File: src/rtl/decoder_arb_pkg.sv
// Shared types and helpers for the round-robin decoder arbiter.
package decoder_arb_pkg;
  localparam int N_REQ = 8;
  localparam int IDX_W = 3;

  typedef enum logic [1:0] {
    IDLE  = 2'd0,
    GRANT = 2'd1,
    GAP   = 2'd2
  } state_e;

  // Requester indices wrap naturally at IDX_W bits.
  function automatic logic [IDX_W-1:0] next_idx(input logic [IDX_W-1:0] p);
    return p + IDX_W'(1);
  endfunction
endpackage

File: src/rtl/rr_pick8.sv
// Combinational round-robin pick: first set req bit at or after ptr+1, mod 8.
// Rotate so the search starts at bit 0, priority-encode, then add the rotation back.
module rr_pick8
  import decoder_arb_pkg::*;
(
  input  logic [N_REQ-1:0] req,
  input  logic [IDX_W-1:0] ptr,
  output logic             any,
  output logic [IDX_W-1:0] winner
);
  logic [IDX_W-1:0]   start;
  logic [2*N_REQ-1:0] dbl;
  logic [N_REQ-1:0]   rot;
  logic [IDX_W-1:0]   off;

  always_comb begin
    start = next_idx(ptr);
    dbl   = {req, req} >> start;
    rot   = dbl[N_REQ-1:0];
    off   = '0;
    for (int i = N_REQ - 1; i >= 0; i--) begin
      if (rot[i]) off = IDX_W'(i);
    end
    winner = start + off;
    any    = |req;
  end
endmodule

File: src/rtl/decoder_rr_arbiter.sv
// Round-robin owner of the 3-to-8 decoder inputs {A,B,C,E}; grant 1 cycle after a request is seen in IDLE.
// Grants are bounded by MAX_HOLD when others wait, with a GAP_CYCLES E-low gap between grants.
module decoder_rr_arbiter
  import decoder_arb_pkg::*;
#(
  parameter int MAX_HOLD   = 16,
  parameter int GAP_CYCLES = 1
) (
  input  logic             clk,
  input  logic             rst_n,
  input  logic             en,
  input  logic [N_REQ-1:0] req,
  output logic             A,
  output logic             B,
  output logic             C,
  output logic             E,
  output logic [IDX_W-1:0] gnt_idx,
  output logic             timeout
);
  localparam logic [7:0] HOLD_LAST = 8'(MAX_HOLD - 1);
  localparam logic [3:0] GAP_LAST  = 4'(GAP_CYCLES - 1);

  state_e           state_q, state_d;
  logic [IDX_W-1:0] ptr_q, ptr_d;
  logic [IDX_W-1:0] gnt_idx_q, gnt_idx_d;
  logic [7:0]       hold_cnt_q, hold_cnt_d;
  logic [3:0]       gap_cnt_q, gap_cnt_d;
  logic             e_q, e_d;
  logic             timeout_q, timeout_d;

  logic             any;
  logic [IDX_W-1:0] winner;
  logic             others;

  rr_pick8 u_pick (
    .req    (req),
    .ptr    (ptr_q),
    .any    (any),
    .winner (winner)
  );

  assign others = |(req & ~(N_REQ'(1) << gnt_idx_q));

  always_comb begin
    state_d    = state_q;
    ptr_d      = ptr_q;
    gnt_idx_d  = gnt_idx_q;
    hold_cnt_d = hold_cnt_q;
    gap_cnt_d  = gap_cnt_q;
    e_d        = e_q;
    timeout_d  = 1'b0;
    unique case (state_q)
      IDLE: begin
        hold_cnt_d = '0;
        gap_cnt_d  = '0;
        if (en && any) begin
          state_d   = GRANT;
          gnt_idx_d = winner;
          ptr_d     = winner;
          e_d       = 1'b1;
        end
      end
      GRANT: begin
        hold_cnt_d = hold_cnt_q + 8'd1;
        // A release on the expiry cycle wins over the timeout.
        if (!en) begin
          state_d    = IDLE;
          e_d        = 1'b0;
          hold_cnt_d = '0;
        end else if (!req[gnt_idx_q]) begin
          state_d    = GAP;
          e_d        = 1'b0;
          hold_cnt_d = '0;
          gap_cnt_d  = '0;
        end else if (hold_cnt_q == HOLD_LAST) begin
          hold_cnt_d = '0;
          if (others) begin
            state_d   = GAP;
            e_d       = 1'b0;
            gap_cnt_d = '0;
            timeout_d = 1'b1;
          end
        end
      end
      GAP: begin
        if (!en || gap_cnt_q == GAP_LAST) begin
          state_d   = IDLE;
          gap_cnt_d = '0;
        end else begin
          gap_cnt_d = gap_cnt_q + 4'd1;
        end
      end
      default: begin
        state_d = IDLE;
        e_d     = 1'b0;
      end
    endcase
  end

  always_ff @(posedge clk or negedge rst_n) begin
    if (!rst_n) begin
      state_q    <= IDLE;
      ptr_q      <= '1;
      gnt_idx_q  <= '0;
      hold_cnt_q <= '0;
      gap_cnt_q  <= '0;
      e_q        <= 1'b0;
      timeout_q  <= 1'b0;
    end else begin
      state_q    <= state_d;
      ptr_q      <= ptr_d;
      gnt_idx_q  <= gnt_idx_d;
      hold_cnt_q <= hold_cnt_d;
      gap_cnt_q  <= gap_cnt_d;
      e_q        <= e_d;
      timeout_q  <= timeout_d;
    end
  end

  assign E       = e_q;
  assign A       = gnt_idx_q[2];
  assign B       = gnt_idx_q[1];
  assign C       = gnt_idx_q[0];
  assign gnt_idx = gnt_idx_q;
  assign timeout = timeout_q;
endmodule

File: config.mk
export PLATFORM = asap7
export DESIGN_NAME = decoder_rr_arbiter
export DESIGN_NICKNAME = d
export VERILOG_FILES = /design/src/rtl/decoder_arb_pkg.sv /design/src/rtl/rr_pick8.sv /design/src/rtl/decoder_rr_arbiter.sv
export SDC_FILE = /design/constraint.sdc
export NUM_CORES = 1
export LEC_CHECK = 0
export ABC_AREA = 1
export BUFFER_PORTS_ARGS = -buffer_cell BUFx4_ASAP7_75t_R
export CORE_ASPECT_RATIO = 0.8
export CORE_MARGIN = 1
export CORE_UTILIZATION = 60
export CORNER = BC
export CTS_CLUSTER_SIZE = 24
export DETAILED_ROUTE_END_ITERATION = 8
export PLACE_DENSITY = 0.82
export SKIP_LAST_GASP = 1
export SYNTH_ARGS = -nofsm -noshare
export SYNTH_HDL_FRONTEND = slang
export SYNTH_SLANG_ARGS = --single-unit
File: constraint.sdc
# times in ps, capacitances in fF
create_clock -name clk -period 870 [get_ports clk]
set_input_delay 130.5 -clock clk [delete_from_list [all_inputs] [get_ports clk]]
set_output_delay 130.5 -clock clk [all_outputs]
set_load 3 [all_outputs]
==> reports/results.ini, run 1 <==
[clock_network]
cts_resized = 0
clk_pin_slew_ps = 29
clock-root-buffer = BUFx2
htree_levels = 1
clock_latency_ps = 36
ctsLongestPathBuffers = 2
postCtsSetupBuffers = 0
cts_buffers = 3
cts_sinks = 22
cts_tree = done
cts_hold_buf = 0

[power]
pwr-share-seq_pct = 16.1
power.density_mw_per_mm2 = 11500
peakVddDrop_v = 0.00377
p_switching_uw = 200
p_int_uw = 163
pwr-share-clk_pct = 4.8
p_total_uw = 363
combPwrFrac_pct = 79.0
p_leak_nw = 15.8
switching_share_pct = 55.0

[placement]
gp_congestion = 0.593
dp.cells = 315
hpwl_um = 401
place_ws_ps = 492
numPortBuffers = 18

[logic_synthesis]
synth_seq_cells = 22
synth_area_leaders = DFFASRHQNx1, NOR2x1, NAND2x1, OAI21x1, AO21x1
yosysTopAreaCellShare_pct = 29.5
ys_types = 30
synth_area_leader_cell = DFFASRHQNx1
avgSynthCellArea_um2 = 0.118
ys_seq_area_share_pct = 29.5
synth_area_um2 = 28.3
synthCells = 240
ys_warn_count = 1

[sta]
setup_viol = 0
rsz0062_at_grt = false
max_freq_mhz = 2600
whs_ps = 40.0
period_minus_slack_ps = 385
period_share_pct = 44.3
max_slew_margin_pct = 62.7
drv_slew = 0
tightest_slew_ps = 120
finClkSkew_ps = 3.96
setup_ws_ps = 485
finalHoldViolations = 0
tns_ps = 0

[setup_path]
critical_path_required_ps = 893
cp_num_buf_inv = 0
slowest_stage = DFFASRHQNx1
cp_max_fo = 15
crit_path_end_kind = flip-flop
cp_cell_sequence = XOR2x1 -> OAI21x1 -> AOI21x1 -> NOR2x1 -> NAND2x1 -> AOI21x1 -> OAI21x1 -> AOI211x1 -> FAx1 -> XOR2x2 -> OAI21x1 -> OAI21x1
startpoint_type = flip-flop
worstSetupPathType = flip-flop to flip-flop
crit_path_frequent_cell = OAI21x1
cpPeakStageDelay_ps = 94
cp.arrival_ps = 408
cp_top_family = compound AO/OA/AOI/OAI gates

[route]
dr.pass1.iters = 5
wl_m3_um = 206
drc = 0
wire_per_inst_um = 1.54
vias_per_cell = 6.55
via_count = 2089
drt-total-wl_um = 490
wl_m4_um = 68
drt_iter0_drc = 59
antenna_left = 0
drt-m2-wl_um = 201

[cells_and_area]
num_antenna_cells = 0
final_common_cell = INVx1
final_nets = 288
n_fill_cell = 244
final_cell_mix = INVx1, NOR2x1, NAND2x1
final_cells = 319
drive_gt1_share_pct = 16.0
syn2layout_area_growth_pct = 12.1

[flow_run]
cap_violations = 0

[floorplanning]
core_um2 = 45.2
die_y_um = 8.14
start_util_pct = 62.5
io_pins = 19
dieWidth_um = 9.68
die_area_um2 = 78.8
num_rows = 22

[worst_hold_path]
min_path_type = flip-flop to flip-flop

[global_route]
grt_overflow = 0
grt_start_max_net_pins = 23
grt_pass1_vias = 1909
grt_pass1_wl_um = 839
track_usage_pct = 8.25

[run_status]
status = finished clean

==> synthesized netlist by cell type <==
library cell  count
OA211x2           1
XOR2x1            1
BUFx12f           1
OR4x1             2
DFFASRHQNx1      22
AND2x2           11
AOI22x1           1
BUFx2             5
INVx2             1
OR5x1             2
AO21x1           20
INVx1            35
FAx1              1
AND5x1            1
AND4x1            5
AO221x1           2
AOI21x1          13
AOI211x1          1
OA21x2            3
AND3x1           14
NOR2x1           34
XNOR2x2           1
TIEHIx1           1
OR3x1             3
XOR2x2            5
BUFx6f            2
NAND3x1           1
OAI22x1           1
NAND2x1          30
OAI21x1          20
==> path summary, 6_finish.rpt <==
kind | start | endpoint | slack [ps] | depth (start not counted)
min in group asynchronous | rst_n | hold_cnt_q[5] | 95 | 1
max in group asynchronous | rst_n | ptr_q[2] | 745 | 1
hold reg to reg | gap_cnt_q[1] | gap_cnt_q[1] | 40 | 1
hold / removal | gap_cnt_q[1] | gap_cnt_q[1] | 40 | 1
setup reg to reg | ptr_q[0] | ptr_q[2] | 485 | 12
setup / recovery | ptr_q[0] | ptr_q[2] | 485 | 12
==> power by group through the flow <==
stage / sequential [mW] / combinational, mW / clock, mW
6_report: 0.0586 / 0.287 / 0.0176
5_1_grt: 0.0594 / 0.301 / 0.0186
4_1_cts: 0.0585 / 0.287 / 0.0179
3_5_place_dp: 0.0594 / 0.286 / 0
3_3_place_gp: 0.0593 / 0.284 / 0
2_1_floorplan: 0.0512 / 0.275 / 0
==> sequential cells by signal, summed over array words and instances, names as in the netlist <==
register,flops
hold_cnt_q,8
gap_cnt_q,4
gnt_idx,3
ptr_q,3
state_q,2
E,1
timeout,1
==> layer usage <==
layer  vias up  part of all wire, %  global-route usage, %
M7           -                    0                      0
M6           0                    0                      0
M5           0                  2.7                   1.84
M4          15                   14                   2.25
M3         144                   42                   13.5
M2        1101                   41                   23.3
M1         829                    -                      -
==> logic make-up (layout without fill, tap and decap cells) <==
group | count (synthesis) | in the layout | share of synthesized area, %
AOI/OAI and AO/OA | 62 | 62 | 24.0
xor gates and xnor gates | 7 | 7 | 4.02
adders and majority gates | 1 | 1 | 0.722
buffers and inverters | 44 | 58 | 8.87
DFF | 22 | 22 | 29.5
other | 1 | 22 | 0.155
and+or+nand+nor | 103 | 103 | 32.8
==> layout make-up <==
| type | count | area [um2] | area share, % |
|---|---|---|---|
| sequential | 22 | 8.34 | 26.3 |
| tie | 22 | 0.962 | 3.04 |
| timing repair buffer | 18 | 1.84 | 5.80 |
| inverter | 36 | 1.59 | 5.01 |
| clock buffer | 3 | 0.219 | 0.690 |
| clock inverter | 1 | 0.0729 | 0.230 |
| tap | 44 | 1.28 | 4.05 |
| multi-input combinational | 173 | 17.4 | 54.9 |
==> metrics by stage <==
step | area [um2] | util [%]
after floorplan | 29.2 | -
after global placement | 31.4 | 69.4
after detailed placement | 31.4 | 69.4
after CTS | 31.7 | 70.1
after global routing | 31.7 | 70.1
final | 31.7 | 70.1
Power figures use the tool's default switching activity.
==> run 2: changes to the inputs <==
CORE_UTILIZATION = 54   (was 60)
PLACE_DENSITY = 0.78   (was 0.82)
clock period = 347 ps   (was 870 ps; I/O delays follow)
==> run 2 against run 1 <==
Net effect: combinational power grew to 2.6 times the previous value; die area grew 8.5%; maximum frequency grew 17%; register-to-register slack lost 470 ps; clock skew shrank 0.71 ps; flip-flop and latch count is the same; first-iteration DRC count shrank 46%; worst setup slack lost 470 ps; largest power group unchanged.
==> reports/results.ini, run 2 (synthesis gave the netlist of run 1 again) <==
[placement]
hpwl_um = 419
place_ws_ps = 18.1
numPortBuffers = 18
placed_cell_area_um2 = 31.6
gp_congestion = 0.525

[global_route]
grt_pass1_wl_um = 868
grt_overflow = 0
grt_pass1_vias = 1972
track_usage_pct = 7.87
grt_start_max_net_pins = 23

[setup_path]
worstSetupPathType = flip-flop to flip-flop
cp_max_fo = 11
cp.arrival_ps = 353
critical_path_required_ps = 370
crit_path_end_kind = flip-flop
startpoint_type = flip-flop

[route]
wire_per_inst_um = 1.57
antenna_left = 0
drt_iter0_drc = 32
drc = 0
via_count = 2100
vias_per_cell = 6.52
dr.pass1.iters = 2
drt-total-wl_um = 504

[clock_network]
htree_levels = 1
cts_hold_buf = 0
clock_latency_ps = 35
cts_buffers = 3
cts_tree = done
ctsLongestPathBuffers = 2
cts_sinks = 22
clk_pin_slew_ps = 26
clock-root-buffer = BUFx2

[floorplanning]
num_rows = 23
die_area_um2 = 85.5
io_pins = 19
start_util_pct = 56.6
core_um2 = 50.0
die_y_um = 8.47
dieWidth_um = 10.1

[cells_and_area]
final_nets = 290
fin_area_um2 = 31.8
reg_top3 = hold_cnt_q x8, gap_cnt_q x4
num_antenna_cells = 0
largest_reg_flops = 8
syn2layout_area_growth_pct = 12.6
final_common_cell = INVx1
largest-register = hold_cnt_q
finalCoreUtilization_pct = 63.7
drive_gt1_share_pct = 16.7
final_cell_mix = INVx1, NOR2x1, NAND2x1

[sta]
max_freq_mhz = 3030
setup_ws_ps = 16.9
setup_viol = 0
tns_ps = 0
period_minus_slack_ps = 330
whs_ps = 17.7
max_slew_margin_pct = 78.2
finClkSkew_ps = 3.25
tightest_slew_ps = 69.7
finalHoldViolations = 0
rsz0062_at_grt = false
period_share_pct = 95.1
drv_slew = 0

[power]
power.density_mw_per_mm2 = 28700
peakVddDrop_v = 0.00903
p_leak_nw = 15.9

[run_status]
status = finished clean

[flow_run]
cap_violations = 0

[worst_hold_path]
min_path_type = input pin to async pin

==> run 2: cell types whose count changed in the layout (fill, tap and decap cells not counted), sizes merged <==
cell  before  now
INV       37   36
BUF       21   23
==> run 2: final timing paths <==
| check | start | end | slack (ps) | cells past startpoint |
|---|---|---|---|---|
| min | rst_n | hold_cnt_q[6] | 18 | 1 |
| min in group clk | gap_cnt_q[1] | gap_cnt_q[1] | 41 | 1 |
| max | ptr_q[0] | ptr_q[2] | 17 | 13 |
| max reg2reg | ptr_q[0] | ptr_q[2] | 17 | 13 |
| max in group asynchronous | rst_n | ptr_q[0] | 296 | 1 |
| min reg2reg | gap_cnt_q[1] | gap_cnt_q[1] | 41 | 1 |
==> run 2: routing by layer <==
metal | up-vias | GRT usage, % | wire length (um)
M3 | 112 | 14.0 | 222
M4 | 14 | 2.46 | 44
M2 | 1140 | 20.4 | 224
M6 | 0 | 0 | 0
M1 | 834 | - | -
M5 | 0 | 1.51 | 12
M7 | - | 0 | 0
==> run 2: repair_timing <==
| item | in CTS | in global routing |
|---|---|---|
| endpoints found under the setup margin | 0 | 2 |
| endpoints found under the hold margin | 0 | 0 |
| resized for setup | 0 | 1 |
| setup buffers | 0 | 0 |
==> run 2: layout make-up <==
type                       count  area, um2
timing repair buffer          20       2.01
multi-input combinational    173       17.4
tap                           46       1.34
sequential                    22       8.34
inverter                      36       1.59
tie                           22      0.962
fill                         293       18.1
clock buffer                   3      0.219
==> run 2: critical path: stages, from the launching register on <==
cell	delay (ps)
DFFASRHQNx1	62
BUFx3	31
XNOR2x2	32
OAI21x1	12
NAND2x1	16
NOR2x1	13
NOR2x1	12
AOI21x1	9
OAI21x1	13
AOI211x1	32
FAx1	30
XOR2x2	33
OAI21x1	10
OAI21x1	11
==> run 2: metrics by stage <==
stage          power [mW]  cells
2_1_floorplan       0.818    261
3_3_place_gp        0.871    319
3_5_place_dp        0.876    319
4_1_cts             0.916    322
5_1_grt             0.953    322
6_report            0.915    322
==> run 2: power breakdown <==
group | leakage [nW] | internal, mW | total (mW) | switching (mW)
clock network | 0.130 | 0.0119 | 0.0390 | 0.0271
logic | 13.4 | 0.297 | 0.738 | 0.441
registers | 2.32 | 0.104 | 0.138 | 0.0337
total | 15.9 | 0.413 | 0.915 | 0.502
==> run 3: changes to the inputs <==
BUFFER_PORTS_ARGS = default   (was -buffer_cell BUFx4_ASAP7_75t_R)
CORE_MARGIN = default   (was 1)
CORE_UTILIZATION = 57   (was 54)
DONT_BUFFER_PORTS = 1   (was default)
==> run 3 against run 2 <==
Net effect: global-route usage hardly changed; worst setup slack better by 5.1 ps; via count is 3.6% lower; maximum frequency is 1.6% higher; critical path type unchanged; highest routed layer unchanged.
==> reports/results.ini, run 3 (synthesis gave the netlist of run 1 again) <==
[run_status]
status = finished clean

[setup_path]
startpoint_type = flip-flop
cp_cell_sequence = INVx2 -> NOR2x1 -> NOR2x1 -> NAND2x1 -> AOI21x1 -> NOR2x1 -> NAND2x1 -> AOI21x1 -> OAI21x1 -> AOI211x1 -> FAx1 -> XOR2x2 -> OAI21x1 -> OAI21x1
slowest_stage = DFFASRHQNx1
cp_top_family = compound AO/OA/AOI/OAI gates
worst-r2r-setup-slack_ps = 22
cp_max_fo = 8
cp.arrival_ps = 350
crit_path_end_kind = flip-flop
cpPeakStageDelay_ps = 66
reg2reg_depth = 14
worstSetupPathType = flip-flop to flip-flop
critical_path_required_ps = 372
reg2reg_to = ptr_q[2]
cp_num_buf_inv = 1
worstReg2RegStart = ptr_q[0]

[sta]
tightest_slew_ps = 80.8
period_share_pct = 93.7
period_minus_slack_ps = 325
rsz0062_at_grt = false
setup_viol = 0
drv_slew = 0
finClkSkew_ps = 3.57
max_slew_margin_pct = 74.7
max_freq_mhz = 3080
tns_ps = 0
finalHoldViolations = 0

[cells_and_area]
final_cells = 306
fin_area_um2 = 30.3
n_fill_cell = 285
final_common_cell = INVx1
syn2layout_area_growth_pct = 7.22
final_cell_mix = INVx1, NOR2x1, NAND2x1
largest-register = hold_cnt_q
final_nets = 273
drive_gt1_share_pct = 11.2
largest_reg_flops = 8
num_antenna_cells = 0
reg_top3 = hold_cnt_q x8, gap_cnt_q x4

[clock_network]
cts_hold_buf = 1
ctsLongestPathBuffers = 2
cts_tree = done
cts_buffers = 3
htree_levels = 1
clk_pin_slew_ps = 27
clock-root-buffer = BUFx2
clock_latency_ps = 36
postCtsSetupBuffers = 0
cts_resized = 0
cts_sinks = 22

[floorplanning]
core_um2 = 48.6
io_pins = 19
dieWidth_um = 9.88
num_rows = 23
die_area_um2 = 82.0
start_util_pct = 58.2
die_y_um = 8.30

[global_route]
track_usage_pct = 7.88
grt_pass1_wl_um = 833
grt_overflow = 0
grt_pass1_vias = 1757
grt_start_max_net_pins = 23

[route]
wl_m3_um = 218
drt-m2-wl_um = 205
drt-total-wl_um = 501
drc = 0
vias_per_cell = 6.61
wl_m4_um = 65
drt_iter0_drc = 20
wire_per_inst_um = 1.64
via_count = 2024
antenna_left = 0
dr.pass1.iters = 3

[worst_hold_path]
min_path_type = input pin to async pin

[placement]
hpwl_um = 411
placed_cell_area_um2 = 29.9
gp_congestion = 0.535
dp.cells = 301
numPortBuffers = 0

[power]
p_leak_nw = 14.8
power.density_mw_per_mm2 = 29700
peakVddDrop_v = 0.00952

[flow_run]
cap_violations = 0

[run 3: worst max path at each step]
stage,start,to,cells past startpoint
after floorplan,ptr_q[0],gnt_idx[2],14
after global routing,ptr_q[0],ptr_q[2],14
after detailed placement,ptr_q[0],ptr_q[2],14
after CTS,ptr_q[0],ptr_q[2],14
final,ptr_q[0],ptr_q[2],14
after global placement,ptr_q[0],ptr_q[2],14
[run 3: stage by stage]
| step | worst slack (ps) | power, mW | utilization, % | hold slack, ps |
|---|---|---|---|---|
| floorplan | 54.7 | 0.818 | - | 26.3 |
| global placement | 28.9 | 0.840 | 61.4 | 34.9 |
| detailed placement | 25.7 | 0.845 | 61.4 | 34.6 |
| CTS | 22.8 | 0.901 | 62.4 | 23.3 |
| global route | 9.75 | 0.940 | 62.4 | 21.9 |
| finish | 22.0 | 0.901 | 62.4 | 22.2 |
[run 3: worst reg2reg max path, stage delays in order, from the launching register on]
cell and delay [ps]:
DFFASRHQNx1 66, INVx2 31, NOR2x1 20, NOR2x1 11
NAND2x1 11, AOI21x1 11, NOR2x1 14, NAND2x1 13
AOI21x1 9, OAI21x1 13, AOI211x1 31, FAx1 31
XOR2x2 33, OAI21x1 10, OAI21x1 11
[run 3: area by class of cell]
cell class	instances	area, um2	share of cell area [%]
clock buffers	4	0.394	1.30
inverters	36	1.59	5.24
multi-input cells	173	17.4	57.4
flip-flops and latches	22	8.34	27.5
well taps	46	1.34	4.42
tie cells	22	0.962	3.17
repair buffers	3	0.306	1.01
[run 3: per-layer routing]
metal | share of wire, % | GRT usage (%)
M2 | 41 | 20.6
M6 | 0 | 0
M5 | 2.2 | 1.33
M4 | 13 | 2.91
M7 | 0 | 0
M3 | 44 | 13.7
[run 3: power breakdown]
group | switching [mW] | internal, mW
Sequential | 0.0342 | 0.104
Clock | 0.0289 | 0.0247
Combinational | 0.434 | 0.275
